### src/rtl/muldiv_sequencer_if.sv
// Request/result bundle between the pipeline and the multi-cycle mul/div sequencer.
// master: pipeline side (issues requests, reads results); slave: the sequencer.
interface muldiv_sequencer_if #(parameter int WIDTH = 32);
    logic             START;
    logic [2:0]       OP;
    logic [WIDTH-1:0] A;
    logic [WIDTH-1:0] B;
    logic             BUSY;
    logic             DONE;
    logic [WIDTH-1:0] HI;
    logic [WIDTH-1:0] LO;
    logic             DIV_ZERO;

    modport master (output START, OP, A, B, input BUSY, DONE, HI, LO, DIV_ZERO);
    modport slave  (input START, OP, A, B, output BUSY, DONE, HI, LO, DIV_ZERO);
endinterface

### src/rtl/muldiv_sequencer.sv
// Multi-cycle multiply (shift-add) / divide (restoring) sequencer with HI/LO result
// registers. One iteration per clock over WIDTH clocks; BUSY stalls the pipeline.
// Optional feature: define MULDIV_SIGNED_EN for two's-complement operands
// (magnitudes iterated on the unsigned core, sign fix-up on the result write).
module muldiv_sequencer #(
    parameter int WIDTH = 32
) (
    input  logic CLK,
    input  logic RST,
    muldiv_sequencer_if.slave bus
);
    localparam int         CNT_W  = (WIDTH > 1) ? $clog2(WIDTH) : 1;
    localparam logic [2:0] OP_MUL = 3'b101;
    localparam logic [2:0] OP_DIV = 3'b110;

    typedef enum logic [1:0] {IDLE, MUL, DIV, FINISH} state_t;

    state_t             state, state_nxt;
    logic [CNT_W-1:0]   cnt;
    logic [2*WIDTH-1:0] acc;       // mul: {partial product, multiplier}; div: {remainder, dividend/quotient}
    logic [2*WIDTH-1:0] acc_step;
    logic [WIDTH-1:0]   opnd;      // multiplicand or divisor magnitude
    logic [WIDTH-1:0]   hi, lo;
    logic               div_zero;

    logic               accept, accept_mul, accept_div, div_by_zero, last_iter;
    logic [WIDTH-1:0]   mag_a, mag_b, dz_lo;
    logic [WIDTH-1:0]   res_hi, res_lo;
    logic [WIDTH:0]     sum, shifted, diff;

    assign accept      = bus.START && (state == IDLE) && (bus.OP == OP_MUL || bus.OP == OP_DIV);
    assign accept_mul  = accept && (bus.OP == OP_MUL);
    assign accept_div  = accept && (bus.OP == OP_DIV);
    assign div_by_zero = accept_div && (bus.B == '0);
    assign last_iter   = (cnt == CNT_W'(WIDTH - 1));

`ifdef MULDIV_SIGNED_EN
    logic sign_a, sign_b;

    assign mag_a = bus.A[WIDTH-1] ? -bus.A : bus.A;
    assign mag_b = bus.B[WIDTH-1] ? -bus.B : bus.B;
    assign dz_lo = bus.A[WIDTH-1] ? WIDTH'(1) : '1;

    // Operand signs latched at accept for the final fix-up.
    always_ff @(posedge CLK or posedge RST) begin
        if (RST) begin
            sign_a <= 1'b0;
            sign_b <= 1'b0;
        end else if (accept) begin
            sign_a <= bus.A[WIDTH-1];
            sign_b <= bus.B[WIDTH-1];
        end
    end
`else
    assign mag_a = bus.A;
    assign mag_b = bus.B;
    assign dz_lo = '1;
`endif

    // One shift-add or restoring-divide iteration on the accumulator.
    always_comb begin
        // NOTE: every combinational output gets a default first so no path leaves it unassigned (no latch).
        acc_step = acc;
        sum      = '0;
        shifted  = '0;
        diff     = '0;
        if (state == MUL) begin
            sum      = {1'b0, acc[2*WIDTH-1:WIDTH]} + (acc[0] ? {1'b0, opnd} : '0);
            acc_step = {sum, acc[WIDTH-1:1]};
        end else if (state == DIV) begin
            shifted = {acc[2*WIDTH-1:WIDTH], acc[WIDTH-1]};
            diff    = shifted - {1'b0, opnd};
            if (!diff[WIDTH])
                acc_step = {diff[WIDTH-1:0], acc[WIDTH-2:0], 1'b1};
            else
                acc_step = {shifted[WIDTH-1:0], acc[WIDTH-2:0], 1'b0};
        end
    end

    // Result as written to HI/LO on the last iteration (sign-corrected when signed).
    always_comb begin
        res_hi = acc_step[2*WIDTH-1:WIDTH];
        res_lo = acc_step[WIDTH-1:0];
`ifdef MULDIV_SIGNED_EN
        if (state == MUL && (sign_a ^ sign_b)) begin
            {res_hi, res_lo} = -acc_step;
        end else if (state == DIV) begin
            if (sign_a ^ sign_b) res_lo = -acc_step[WIDTH-1:0];
            if (sign_a)          res_hi = -acc_step[2*WIDTH-1:WIDTH];
        end
`endif
    end

    // State register.
    always_ff @(posedge CLK or posedge RST) begin
        // NOTE: sequential state uses non-blocking assignments so all flops update from pre-edge values.
        if (RST) state <= IDLE;
        else     state <= state_nxt;
    end

    // Next-state logic.
    always_comb begin
        state_nxt = state;
        case (state)
            IDLE: begin
                if (accept_mul)       state_nxt = MUL;
                else if (div_by_zero) state_nxt = FINISH;
                else if (accept_div)  state_nxt = DIV;
            end
            MUL, DIV: if (last_iter) state_nxt = FINISH;
            FINISH:   state_nxt = IDLE;
            default:  state_nxt = IDLE;
        endcase
    end

    // Operand capture, iteration and HI/LO/DIV_ZERO update.
    always_ff @(posedge CLK or posedge RST) begin
        if (RST) begin
            cnt      <= '0;
            acc      <= '0;
            opnd     <= '0;
            hi       <= '0;
            lo       <= '0;
            div_zero <= 1'b0;
        end else if (accept) begin
            cnt      <= '0;
            div_zero <= div_by_zero;
            if (accept_mul) begin
                acc  <= {{WIDTH{1'b0}}, mag_b};
                opnd <= mag_a;
            end else begin
                acc  <= {{WIDTH{1'b0}}, mag_a};
                opnd <= mag_b;
            end
            if (div_by_zero) begin
                hi <= bus.A;
                lo <= dz_lo;
            end
        end else if (state == MUL || state == DIV) begin
            acc <= acc_step;
            cnt <= cnt + 1'b1;
            if (last_iter) begin
                hi <= res_hi;
                lo <= res_lo;
            end
        end
    end

    assign bus.BUSY     = (state == MUL) || (state == DIV);
    assign bus.DONE     = (state == FINISH);
    assign bus.HI       = hi;
    assign bus.LO       = lo;
    assign bus.DIV_ZERO = div_zero;
endmodule
### src/flat_wrapper.sv
// flat-port wrapper written by rule: the top's interface ports become plain ports
module muldiv_sequencer_flat 
#(
    parameter int WIDTH = 32
)
  (CLK, RST, bus_START, bus_OP, bus_A, bus_B, bus_BUSY, bus_DONE, bus_HI, bus_LO, bus_DIV_ZERO);
  muldiv_sequencer_if #(.WIDTH(WIDTH)) bus_i ();
  input  logic CLK;
  input  logic RST;
  input wire logic [$bits(bus_i.START)-1:0] bus_START;
  input wire logic [$bits(bus_i.OP)-1:0] bus_OP;
  input wire logic [$bits(bus_i.A)-1:0] bus_A;
  input wire logic [$bits(bus_i.B)-1:0] bus_B;
  output wire logic [$bits(bus_i.BUSY)-1:0] bus_BUSY;
  output wire logic [$bits(bus_i.DONE)-1:0] bus_DONE;
  output wire logic [$bits(bus_i.HI)-1:0] bus_HI;
  output wire logic [$bits(bus_i.LO)-1:0] bus_LO;
  output wire logic [$bits(bus_i.DIV_ZERO)-1:0] bus_DIV_ZERO;
  assign bus_i.START = bus_START;
  assign bus_i.OP = bus_OP;
  assign bus_i.A = bus_A;
  assign bus_i.B = bus_B;
  assign bus_BUSY = bus_i.BUSY;
  assign bus_DONE = bus_i.DONE;
  assign bus_HI = bus_i.HI;
  assign bus_LO = bus_i.LO;
  assign bus_DIV_ZERO = bus_i.DIV_ZERO;
  muldiv_sequencer #(.WIDTH(WIDTH)) u_core (.CLK(CLK), .RST(RST), .bus(bus_i));
endmodule
### config.mk
export PLATFORM = ihp-sg13g2
export DESIGN_NAME = muldiv_sequencer_flat
export DESIGN_NICKNAME = d
export VERILOG_FILES = /design/src/rtl/muldiv_sequencer_if.sv /design/src/rtl/muldiv_sequencer.sv /design/src/flat_wrapper.sv
export SDC_FILE = /design/constraint.sdc
export NUM_CORES = 1
export LEC_CHECK = 0
export BUFFER_PORTS_ARGS = -buffer_cell sg13g2_buf_2
export CORE_ASPECT_RATIO = 1.4
export CORE_MARGIN = 22
export CORE_UTILIZATION = 65
export CTS_CLUSTER_SIZE = 8
export DETAILED_ROUTE_END_ITERATION = 8
export PLACE_DENSITY = 0.9
export SETUP_SLACK_MARGIN = 0.2
export SYNTH_ARGS = -nofsm -noshare
export SYNTH_HDL_FRONTEND = slang
export SYNTH_SLANG_ARGS = --single-unit
### constraint.sdc
create_clock -name CLK -period 5.7 [get_ports CLK]
set_clock_uncertainty 0.1 [all_clocks]
set_input_delay 0.285 -clock CLK [delete_from_list [all_inputs] [get_ports CLK]]
set_output_delay 0.285 -clock CLK [all_outputs]
set_load 0.01 [all_outputs]
==> results of run 1 <==
-- per-stage QoR --
step / instances / util, % / instance area (sq um) / total power [mW] / worst slack, ns
6_report: 2110 / 72.00 / 27410 / 7.881 / 2.122
5_1_grt: 2110 / 72.00 / 27410 / 8.272 / 1.884
4_1_cts: 2108 / 71.91 / 27380 / 7.738 / 2.221
3_5_place_dp: 2041 / 67.42 / 25670 / 6.435 / 2.269
3_3_place_gp: 2041 / 67.42 / 25670 / 6.295 / 2.488
2_1_floorplan: 1915 / - / 24880 / 5.630 / 2.251
-- power groups by stage --
stage               combinational (mW)  sequential, mW  clock [mW]
floorplan                         3.21            2.42           0
global placement                  3.72            2.57           0
detailed placement                3.84            2.59           0
CTS                               3.91            2.59        1.24
global route                      4.35            2.63        1.29
finish                            4.04            2.60        1.25
-- metal layers --
| layer | vias to the layer above | track usage (%) |
|---|---|---|
| Metal2 | 7223 | 41.22 |
| Metal5 | - | 0.1139 |
| Metal4 | 43 | 4.421 |
| Metal3 | 1535 | 20.37 |
| Metal1 | 7065 | - |
-- placed cells by master, fill, tap and decap left out, types with 9 or more instances in the layout --
cell type / netlist / layout
sg13g2_nand4_1: 9 / 9
sg13g2_or3_1: 9 / 9
sg13g2_nor3_1: 39 / 39
sg13g2_a21oi_1: 193 / 193
sg13g2_and2_1: 39 / 39
sg13g2_or2_1: 27 / 27
sg13g2_xor2_1: 26 / 26
sg13g2_mux2_1: 48 / 48
sg13g2_dlygate4sd3_1: 0 / 12
sg13g2_buf_2: 31 / 136
sg13g2_a21o_1: 36 / 36
sg13g2_buf_16: 0 / 16
sg13g2_nor2_1: 178 / 178
sg13g2_inv_1: 80 / 88
sg13g2_buf_8: 13 / 33
sg13g2_buf_1: 149 / 197
sg13g2_xnor2_1: 75 / 75
sg13g2_and3_1: 18 / 18
sg13g2_nand2_1: 215 / 215
sg13g2_nand2b_1: 57 / 57
sg13g2_a22oi_1: 58 / 58
sg13g2_a221oi_1: 55 / 55
sg13g2_o21ai_1: 253 / 253
sg13g2_nor2b_1: 40 / 40
sg13g2_nand3_1: 36 / 36
sg13g2_nor4_1: 18 / 18
sg13g2_dfrbpq_1: 168 / 168
-- critical path: cells and delay by family (launching register included) --
kind,cells,cell delay [ns]
buf+inv,3,0.57
compound gates,8,1.32
flops,1,0.26
simple gates,7,1.20
-- kinds of logic after synthesis --
kind of cell	share of synthesized area [%]
AO/OA/AOI/OAI	24.31
XOR/XNOR	5.894
buffers and inverters	9.307
flip-flops	33.09
multiplexers	3.581
AND/OR/NAND/NOR	23.82
-- state kept, by name, indices dropped and copies added, names as in the netlist --
signal	cells
u_core.acc	64
u_core.bus.HI	32
u_core.bus.LO	32
u_core.opnd	32
u_core.cnt	5
u_core.state	2
u_core.bus.DIV_ZERO	1
-- cell type report --
cell class | instances | share of cell area [%]
multi-input combinational | 1459 | 52.28
inverter | 81 | 1.615
sequential | 168 | 30.02
clock buffer | 49 | 5.487
clock inverter | 8 | 0.1589
timing repair buffer | 345 | 10.43
-- worst min-delay path by stage --
stage / from / to / slack [ns] / cells after the start
after floorplan: u_core.cnt[2] / u_core.cnt[2] / 0.17 / 1
after global routing: bus_B[16] / u_core.acc[16] / 0.006 / 3
after detailed placement: u_core.bus.HI[5] / u_core.bus.HI[5] / 0.18 / 2
after global placement: u_core.bus.HI[12] / u_core.bus.HI[12] / 0.18 / 2
after CTS: bus_A[0] / u_core.bus.HI[0] / 0.0006 / 3
final: bus_B[7] / u_core.acc[7] / 0.03 / 3
==> metrics list, run 1 <==
* Result of the run: complete, but fails checks
* Violated checks: fanout limit
- The biggest area contributor in the post-synthesis netlist is sg13g2_dfrbpq_1.
- Max-Cap Viols: 0
- In this run the worst setup path terminates at u_core.bus.HI[21].
- Switching power share of the total: between 40 and 50%
- After clock tree synthesis, the clock-pin slew on the worst setup and hold paths is 0.03 ns.
* Sinks on Clock Net: 168
- Metal2 Wirelength: 31110 microns
- Most frequent cells after synthesis: sg13g2_o21ai_1, sg13g2_nand2_1, sg13g2_a21oi_1
- Launching point of the worst reg2reg path: u_core.acc[32]
* Worst-case reg-to-reg path depth: 18
* Launch point of the critical path: u_core.acc[32]
- Total CTS buffers: 49
- Number of global-route vias before repair: 14140
- IR Drop Worst-Case VDD: roughly 5.7 mV
- Final antenna-violating net count: 0
* Post_cts resized: 0
- Summed over all nets, wire length on Metal4 after detailed routing comes to ~13000 microns.
* Average instance area after synthesis: 12.99 sq um
- Sorting the synthesized cells by area gives the leading types as sg13g2_dfrbpq_1, sg13g2_o21ai_1, sg13g2_a21oi_1, sg13g2_nand2_1, sg13g2_nor2_1.
* Slowest library cell on the worst path: sg13g2_nand3_1
- Ratio of final minimum period to clock period: 62.77%
- Total DRC errors in the routed layout: 0
* Number of max-fanout violations in the final report: 1
- Total track usage: 15.77%
- Based on the critical path, the design can be clocked at up to 0.2795 GHz.
* Worst r2r dst: u_core.bus.HI[21]
* Floorplan die area: 57670 sq um
- At the worst endpoint, the required time is around 5.8 ns.
- For this design the ratio of total power to cell area is 287.5 nW/um^2.
- # fillers: 1704
- Width of the die: 209.3 microns
- Cell Rows: 61
- Ordered list of cells on the worst path: nand2b_1 -> a221oi_1 -> and2_1 -> o21ai_1 -> o21ai_1 -> nor3_2 -> a221oi_1 -> a221oi_1 -> or3_1 -> o21ai_1 -> nand3_1 -> buf_1 -> buf_1 -> buf_1 -> or3_1 -> a21oi_1 -> nor2b_2 -> a22oi_1
- The number of antenna violations at the first check in global routing was 0.
* DP Wirelength: 54650 microns
* First DRT Iteration DRCs: approximately 1800
- The internal power of the cells totals 4.650 mW.
- The max-slew violation total from the final report was 0.
- Data arrival time of the critical path: 3.71 ns
* Instance count of the mapped netlist: 1915
- Setup repair after global routing left no endpoint under its margin.
* Worst min path class: in -> reg
* Relative slew slack: about 74%
- Dividing the detail-routed wire length by the instance count gives 33.42 microns.
- Pin placement for this block handled 137 I/O pins.
- Time the final worst path needs with I/O delays and setup: about 3.6 ns
- TritonCTS clock tree: done
* Relative area change from synthesis to final layout: 10.19%
* Count of input and output buffers: 136
- The first TritonRoute pass finished after 5 iterations.
- Overall via count from detail_route: 15870
- Global routing finished with a remaining overflow of 0.
- In the final layout, the share of cells above drive strength 1 is 9.810%.
- Summed over all cells, the static leakage comes to approximately 860 nW.
* Layout Nets: approximately 2200
* Slack of the worst reg-to-reg path: about 2.1 ns
- Sequential cell area in the final layout: 8230 sq um
- 0 antenna diodes ended up in the layout.
- The first global-routing pass estimated 104100 microns of wire.
* Placeable core region: 38070 sq um
- Most frequent cell after synthesis: sg13g2_o21ai_1
- Of the total power, combinational logic draws 51.2%.
* Sequential group share of total power: about 33%
* Routed wire length: 70510 microns
* Start-to-end type of the worst setup path: reg -> reg
- At the later pin of the worst-skew pair, clock insertion delay measures 0.38 ns.
* H-tree depth reported by CTS: 5
- Setup violations remaining at the end of the flow were counted as 0.
* Net switching component of the power: roughly 3.2 mW
- Tap cell instance count: 0
* Final hold violation count: 0
- Once the clock tree was built, the setup fixing pass inserted 0 buffers.
- Syn. warnings: 1
- Initial Utilization: 65.34%
- The die is 275.5 microns tall.
- Summed instance area of the synthesized netlist: 24880 sq um
- Worst Tran Pin Value: between 0.6 and 0.7 ns
* Number of distinct standard cells referenced by the synthesized netlist: 35
* Accumulated negative setup slack: 0 ns
- Element type at the critical path start: register
- The clock network is responsible for 15.8% of the overall power.
* CP max stage delay: 0.39 ns
- Type of element capturing the critical path: register
* Max Buffers Root-to-Sink: 3
- Yosys reg bits: around 170
- Most used flip-flop cell after synthesis: sg13g2_dfrbpq_1
- Hold-fix buffers at CTS: 10
- After detailed routing, the number of vias per cell comes to 7.519.
* Metal3 wire length: 26490 microns
- The tightest hold path in the finished design has a slack of 0.02786 ns.
- Footprint of the multi-input gates: 14330 sq um
* Max FO, Critical Path: 8
* Root buf cell: sg13g2_buf_8
- Sequential cells were found to cover 33.09% of the synthesized design area.
* GP Congestion: 0.5957
* Uppermost layer routed: Metal5
- Entering global routing, the biggest net connects 17 pins.
- When the netlist entered floorplanning its net count stood at approximately 2000.
- Yosys top cell area share: around 33%
Power figures use the tool's default switching activity.
==> run 2, diff against run 1 <==
- CORE_UTILIZATION: 65 -> 62
- PLACE_DENSITY: 0.9 -> 0.87
- clock period: 5.7 -> 3.7 ns (I/O delays scaled with it)
==> run 2 against run 1 <==
Against the previous run: routed wire length is 5.5% higher; the run still ends with fanout limit unresolved; flip-flop and latch count stayed put; global-route usage is 0.39 points higher; via count is 3.0% higher; worst hold slack better by 0.0014 ns; count of clock-buffer cells in the layout stayed put; first-iteration DRC count is 14% higher; largest power group unchanged; combinational power is 57% higher; cell count is 2.8% higher; sequential power is 55% higher; largest cell class unchanged; critical path depth is 2 higher; cell area is 3.1% higher.
==> metrics list, run 2 (synthesized netlist as in run 1, its figures left out) <==
- The flow ran to the end, but the final reports show violations.
- Violated checks: fanout limit
* Sequential group share of total power: 32.7% (-0.3 points)
* Worst r2r dst: u_core.bus.HI[20]
- Max Buffers Root-to-Sink: 3 (unchanged)
- Relative area change from synthesis to final layout: 13.62%
- Number of diodes: 0 (unchanged)
* Hold path cells: 4 (+1)
* RSZ-0062 raised after global routing: false
- Root buf cell: sg13g2_buf_8
- Counting flops per register, the top entry is u_core.acc.
- Skew-Pair Late Insertion Delay: 0.38 ns (about the same)
- Hold Crit Endpoint: u_core.opnd[18]
- Worst-case reg-to-reg path depth: 20 (+2)
- Ratio of final minimum period to clock period: 88.10% (+25 points)
* Layout Nets: 2233 (+2.7%)
- Floorplan die area: 59940 sq um (+3.9%)
- Number of global-route vias before repair: 14670 (+3.7%)
- Cell-internal power: 7.302 mW (+57%)
- The total length of routed Metal4 wires is 15210 microns (+21%).
* IR Drop Worst-Case VDD: 10.90 mV (+91%)
- The Metal2 capacity usage during global routing came to 41.26% (+0.045 points).
- The area of placed instances came to 25730 sq um (+0.25%).
* Element type at the critical path start: register
* Final non-filler cell area: 28260 sq um (+3.1%)
* Max-Cap Viols: 0 (unchanged)
- The top-level I/O count is 137 (unchanged).
- Number of max-fanout violations in the final report: 1 (unchanged)
- The worst setup path is captured at a register.
- Metal4 track demand over resource in global routing: 5.763% (+1.3 points)
- The number of iterations in the first detailed-routing pass came to 5 (unchanged).
* Final antenna-violating net count: 0 (unchanged)
* Power Density: 436.2 nW/um^2 (+52%)
- Worst path required time: 3.83 ns (-2.00 ns)
- The number of setup violations in the final report came to 0 (unchanged).
- Overall via count from detail_route: 16340 (+3.0%)
- Max FO, Critical Path: 8 (unchanged)
- TritonCTS clock tree: done
* Routed wire length: 74390 microns (+5.5%)
- The total routing usage reported by global routing is 16.17% (+0.39 points).
* Metal3 wire length: 27180 microns (+2.6%)
* Final hold violation count: 0 (unchanged)
- The detailed-route DRC error count was 0 (unchanged).
- The cell family contributing the most delay on the critical path is compound AO/OA/AOI/OAI gates.
* Width of the die: 213.3 microns (+1.9%)
* Total chip power: 12.33 mW (+56%)
- Wire length of the first global-routing pass: 109400 microns (+5.1%)
- Metal2 is the most crowded layer.
* DP Wirelength: 54520 microns (-0.23%)
* Accumulated negative setup slack: 0 ns (unchanged)
- Time the final worst path needs with I/O delays and setup: 3.260 ns (-0.3183 ns)
- The remaining global-route overflow is 0 (unchanged).
- Tap cell instance count: 0 (unchanged)
* Detail-routed via count per cell: 7.532 (+0.16%)
- Clock network power share: 15.7% (about the same)
- Placeable core region: 39600 sq um (+4.0%)
- The static power due to leakage is 913.2 nW (+6.5%).
* Total CTS buffers: 49 (unchanged)
- Start-to-end type of the worst setup path: reg -> reg
* Fraction of layout cells with a size suffix above 1: 9.728% (-0.082 points)
- Hold slack: 0.02922 ns (+0.001362 ns)
- Maximum number of pins on one net before global-route repair: 17 (unchanged)
- The clock transition at the registers of the reported paths was 0.03 ns (about the same).
* Count of input and output buffers: 136 (unchanged)
- First DRT Iteration DRCs: 2033 (+14%)
* Launching point of the worst reg2reg path: u_core.opnd[3]
- The row count is 62 (+1.6%).
- On the critical path, the stage with the largest delay is an instance of sg13g2_a221oi_1.
* Switching power share of the total: 40.76% (-0.22 points)
* Share of power burned in combinational logic: 51.6% (+0.4 points)
* Slack of the worst reg-to-reg path: 0.44 ns (-1.68 ns)
* Ordered list of cells on the worst path: buf_1 -> buf_1 -> nor2b_1 -> a21oi_1 -> and2_1 -> o21ai_1 -> o21ai_1 -> o21ai_1 -> a221oi_1 -> a221oi_1 -> or3_1 -> o21ai_1 -> nand3_1 -> buf_1 -> buf_1 -> buf_1 -> nor3_1 -> a21o_1 -> a221oi_1 -> o21ai_1
- Worst min path class: in -> reg
- Net switching component of the power: 5.025 mW (+56%)
- CP max stage delay: 0.25 ns (-0.14 ns)
- Hold path startpoint: bus_A[18]
* Number of flip-flops in the largest register: 64 (unchanged)
* Worst Tran Pin Value: 0.6623 ns (-0.001098 ns)
- The die height came to 281.0 microns (+2.0%).
* Most common cell after layout, fill and taps aside: sg13g2_o21ai_1
* Relative slew slack: 73.59% (about the same)
- Average wire per cell in the routed design: 34.30 microns (+2.6%)
* Data arrival time of the critical path: 3.39 ns (-0.32 ns)
- GP Congestion: 0.5863 (-1.6%)
- Number of antenna violations at the first check in global routing: 0 (unchanged)
* Metal3 track demand over resource in global routing: 20.46% (+0.084 points)
- Metal2 Wirelength: 31710 microns (+1.9%)
* Initial Utilization: 62.83% (-2.5 points)
- The maximum frequency from static timing analysis is 0.3068 GHz (+9.8%).
- The number of H-tree levels is 5 (unchanged).
- The top cell types in the final layout, fill and taps aside, are sg13g2_o21ai_1, sg13g2_nand2_1, sg13g2_buf_1, sg13g2_a21oi_1, sg13g2_nor2_1.
- Buffer and inverter count on the worst path: 5 (+2)
- The number of clock sinks is 168 (unchanged).
- Max-slew violation count: 0 (unchanged)
==> run 2: cell count changes in the layout (fill, tap and decap cells not counted) <==
cell,change
sg13g2_buf_1,+9
sg13g2_buf_2,+4
sg13g2_dlygate4sd3_1,+46
==> run 2: tightest hold or removal path: stages <==
cell	delay, ns
sg13g2_buf_2	0.08
sg13g2_and2_1	0.07
sg13g2_a21oi_1	0.07
sg13g2_o21ai_1	0.06
==> run 2: final cells by class <==
class                      count  area (sq um)
timing repair buffer         404          3712
clock inverter                 8         43.55
sequential                   168          8230
clock buffer                  49          1504
multi-input combinational   1459         14330
inverter                      81         442.7
fill                        1795         11330
==> run 2: metrics by stage <==
stage,worst slack [ns],util (%),cells
finish,0.4404,71.38,2169
CTS,0.4543,71.28,2164
floorplan,0.3506,-,1915
global route,0.1925,71.38,2169
detailed placement,0.5076,64.98,2049
global placement,0.6959,64.98,2049
==> run 2: worst max-delay path by stage <==
stage,slack (ns),startpoint,cells past startpoint,end
floorplan,0.35,RST,1,u_core.acc[0]
global placement,0.70,u_core.acc[38],19,u_core.bus.HI[20]
detailed placement,0.51,u_core.acc[38],19,u_core.bus.HI[20]
CTS,0.45,u_core.acc[38],19,u_core.bus.HI[20]
global route,0.19,u_core.opnd[3],20,u_core.bus.HI[20]
finish,0.44,u_core.opnd[3],20,u_core.bus.HI[20]
==> run 2: layer usage <==
| metal | vias up | part of all wire (%) |
|---|---|---|
| Metal1 | 7191 | - |
| Metal2 | 7350 | 43 |
| Metal3 | 1746 | 37 |
| Metal4 | 49 | 20 |
| Metal5 | - | 0.38 |
==> run 2: power groups by stage <==
stage	clock, mW	sequential [mW]	combinational (mW)
2_1_floorplan	0	3.73	4.94
5_1_grt	2.01	4.09	6.86
3_5_place_dp	0	4.01	5.87
3_3_place_gp	0	3.99	5.69
6_report	1.94	4.03	6.36
4_1_cts	1.91	4.00	6.08
==> run 2: what timing repair did <==
item	CTS	global route
hold buffers	58	0
setup buffers	0	5
hold endpoints to repair	53	0
setup endpoints to repair	0	4
resized for setup	0	1
==> run 3, diff against run 2 <==
--- a/config.mk
+++ b/config.mk
@@ -7,9 +7,9 @@
 export LEC_CHECK = 0
-export BUFFER_PORTS_ARGS = -buffer_cell sg13g2_buf_2
 export CORE_ASPECT_RATIO = 1.4
 export CORE_MARGIN = 22
-export CORE_UTILIZATION = 62
+export CORE_UTILIZATION = 65
 export CTS_CLUSTER_SIZE = 8
 export DETAILED_ROUTE_END_ITERATION = 8
-export PLACE_DENSITY = 0.87
+export DONT_BUFFER_PORTS = 1
+export PLACE_DENSITY = 0.86
 export SETUP_SLACK_MARGIN = 0.2
--- a/constraint.sdc
+++ b/constraint.sdc
@@ -4,2 +4,2 @@
 set_output_delay 0.185 -clock CLK [all_outputs]
-set_load 0.01 [all_outputs]
+set_load 0.1 [all_outputs]
==> run 3 against run 2 <==
Against the previous run: the run still ends with fanout limit unresolved; largest cell class unchanged; sequential power grew 16%; die area shrank 3.8%; power up 4.5%.
==> metrics list, run 3 (synthesized netlist as in run 1, its figures left out) <==
- The run finished, with violations left.
- Violated checks: fanout limit
- Commonest non-fill, non-tap cells in the layout: sg13g2_o21ai_1, sg13g2_nand2_1, sg13g2_buf_1, sg13g2_a21oi_1, sg13g2_nor2_1
- Type of element capturing the critical path: register
- Data arrival time of the critical path: 3.42 ns (+0.03 ns)
* Number of diodes: 0 (unchanged)
* Initial Utilization: 65.34% (+2.5 points)
- Launching point of the worst reg2reg path: u_core.acc[0]
* Number of flip-flops in the largest register: 64 (unchanged)
- Worst setup path end: u_core.bus.HI[30]
- The tightest hold margin is 0.04510 ns (+0.01588 ns).
* Total track usage: 16.85% (+0.69 points)
- The vias per cell is 7.811 (+3.7%).
- In this design, the critical path's most frequently occurring cell is sg13g2_buf_1.
- Metal3 track demand over resource in global routing: 21.70% (+1.2 points)
- Worst path required time: 3.85 ns (+0.02 ns)
- The count of buffering cells on the critical path with inverters included came to 4 (-1).
- The max-fanout violation count was 1 (unchanged).
- CP max stage delay: 0.29 ns (+0.04 ns)
- The worst hold path belongs to the class in -> reg.
* Final setup slack of the worst path: 0.4307 ns (-0.009733 ns)
- Total CTS buffers: 49 (unchanged)
- Placeable core region: 38070 sq um (-3.8%)
- The overall power is 12.88 mW (+4.5%).
- The first-pass GRT wire length came to 109600 microns (+0.18%).
- The latest clock arrival within the worst-skew pair was 0.39 ns (about the same).
* Routed wire length: 74450 microns (about the same)
- Count of input and output buffers: 0 (-100%)
* Overall via count from detail_route: 16230 (-0.64%)
- The number of buffers on the longest clock path came to 3 (unchanged).
* Setup-violating endpoint count in the final report: 0 (unchanged)
- Accumulated negative setup slack: 0 ns (unchanged)
- Leakage power total: 860.0 nW (-5.8%)
- Metal2 Wirelength: 30770 microns (-3.0%)
- The worst slack after detailed placement was 0.4323 ns (-0.07527 ns).
* Metal4 track demand over resource in global routing: 6.028% (+0.27 points)
- Metal3 wire length: 28140 microns (+3.5%)
- The Metal2 capacity usage during global routing is 42.97% (+1.7 points).
* Cell count along the critical path: 18 (-10%)
- Power Density: 465.1 nW/um^2 (+6.6%)
- The critical path goes through buf_1 -> buf_1 -> buf_1 -> buf_1 -> nand2_1 -> xor2_1 -> nor3_1 -> and3_1 -> and2_1 -> a221oi_1 -> o21ai_1 -> nand4_1 -> nand3_1 -> a221oi_1 -> a22oi_1 -> nor3_2 -> mux2_2 -> a21oi_2.
* Layout Utilization: 72.76% (+1.4 points)
- The worst register-to-register path ends at u_core.bus.HI[30].
* Sinks on Clock Net: 168 (unchanged)
* Final Non-Filler Cells: 2078 (-4.2%)
- Die Height: 275.5 microns (-2.0%)
- The global placer's final weighted congestion was 0.6057 (+3.3%).
- The total length of routed Metal4 wires was 15300 microns (+0.57%).
- The number of tapcells came to 0 (unchanged).
* TritonCTS clock tree: done
* Slack of the worst reg-to-reg path: 0.43 ns (about the same)
* Total DRC errors in the routed layout: 0 (unchanged)
- The library cell used most frequently in the layout, excluding fill and tap cells, is sg13g2_o21ai_1.
- Final non-filler cell area: 27700 sq um (-2.0%)
* Width of the die: 209.3 microns (-1.9%)
- Element type at the critical path start: register
- Top Ports: 137 (unchanged)
- The max-capacitance violation count came to 0 (unchanged).
- Fraction of layout cells with a size suffix above 1: 3.657% (-6.1 points)
- DP Wirelength: 53750 microns (-1.4%)
* IR Drop Worst-Case VDD: 9.708 mV (-11%)
- By startpoint and endpoint, the worst setup path is classified as reg -> reg.
- Post_cts resized: 0 (unchanged)
- Busiest layer in global routing: Metal2
* Slowest library cell on the worst path: sg13g2_a221oi_1
* Launch point of the critical path: u_core.acc[0]
- The remaining number of nets flagged by the antenna check after routing came to 0 (unchanged).
* Worst-case reg-to-reg path depth: 18 (-10%)
* CP delay by family, top: compound AO/OA/AOI/OAI gates
- Biggest register: u_core.acc
- Number of detailed-routing iterations run before antenna repair: 5 (unchanged)
- The number of fill cells was 1664 (-7.3%).
- The instance count after placement with tap cells included is 1925 (-6.1%).
- Timing-limited maximum frequency: 0.3059 GHz (-0.30%)
* RSZ-0062 raised after global routing: false
- Number of antenna violations at the first check in global routing: 0 (unchanged)
- Relative area change from synthesis to final layout: 11.35%
- The number of nets in the finished design is 2142 (-4.1%).
- Root buf cell: sg13g2_buf_8
- First DRT Iteration DRCs: 1950 (-4.1%)
* Max FO, Critical Path: 8 (unchanged)
- Number of global-route vias before repair: 14370 (-2.1%)
- Remaining Overflow, GRT: 0 (unchanged)
- Max-slew violation count: 0 (unchanged)
* Floorplan die area: 57670 sq um (-3.8%)
- Relative slew slack: 72.09% (-1.5 points)
- Final hold violation count: 0 (unchanged)
- Ratio of final minimum period to clock period: 88.36% (+0.26 points)
* Time the final worst path needs with I/O delays and setup: 3.269 ns (+0.009733 ns)
- Clock slew at the register clock pins of the worst setup and hold paths: 0.03 ns (about the same)
* Worst Tran Pin Value: 0.6997 ns (+0.03743 ns)
* Average wire per cell in the routed design: 35.83 microns (+4.5%)
* H-tree depth reported by CTS: 5 (unchanged)
- The area of placed instances came to 24590 sq um (-4.4%).
- Maximum number of pins on one net before global-route repair: 17 (unchanged)
* Cell Rows: 61 (-1.6%)
[run 3: layout make-up]
class,instances,area (sq um),share of cell area (%)
clock buffers,49,1504,5.430
flip-flops and latches,168,8230,29.71
multi-input cells,1459,14330,51.74
inverters,81,442.7,1.598
repair buffers,313,3148,11.36
clock inverters,8,43.55,0.1572
[run 3: timing repair]
item,CTS,global route
hold buffers,95,0
setup buffers,0,1
endpoints found under the hold margin,94,0
endpoints found under the setup margin,0,22
[run 3: how the worst min path moves through the flow]
| stage | start | endpoint | cells past startpoint |
|---|---|---|---|
| after floorplan | u_core.cnt[2] | u_core.cnt[2] | 1 |
| after detailed placement | u_core.opnd[3] | u_core.opnd[3] | 2 |
| after CTS | bus_OP[2] | u_core.state[1] | 3 |
| final | bus_A[12] | u_core.bus.HI[12] | 4 |
| after global placement | u_core.opnd[3] | u_core.opnd[3] | 2 |
| after global routing | bus_A[8] | u_core.bus.HI[8] | 2 |
[run 3: layer usage]
layer	vias up	part of all wire, %
Metal1	6988	-
Metal2	7513	41
Metal3	1686	38
Metal4	45	21
Metal5	-	0.33
[run 3: worst reg2reg max path: stages, from the launching register on]
cell and delay [ns]:
sg13g2_dfrbpq_1 0.27, sg13g2_buf_1 0.21, sg13g2_buf_1 0.17, sg13g2_buf_1 0.17, sg13g2_buf_1 0.16, sg13g2_nand2_1 0.08, sg13g2_xor2_1 0.14, sg13g2_nor3_1 0.11
sg13g2_and3_1 0.12, sg13g2_and2_1 0.08, sg13g2_a221oi_1 0.23, sg13g2_o21ai_1 0.18, sg13g2_nand4_1 0.08, sg13g2_nand3_1 0.16, sg13g2_a221oi_1 0.29, sg13g2_a22oi_1 0.16
sg13g2_nor3_2 0.13, sg13g2_mux2_2 0.22, sg13g2_a21oi_2 0.08
[run 3: where the power goes]
part,internal [mW],switching [mW]
combinational,2.44,3.81
sequential,3.51,1.17
clock,1.29,0.665
total,7.24,5.64
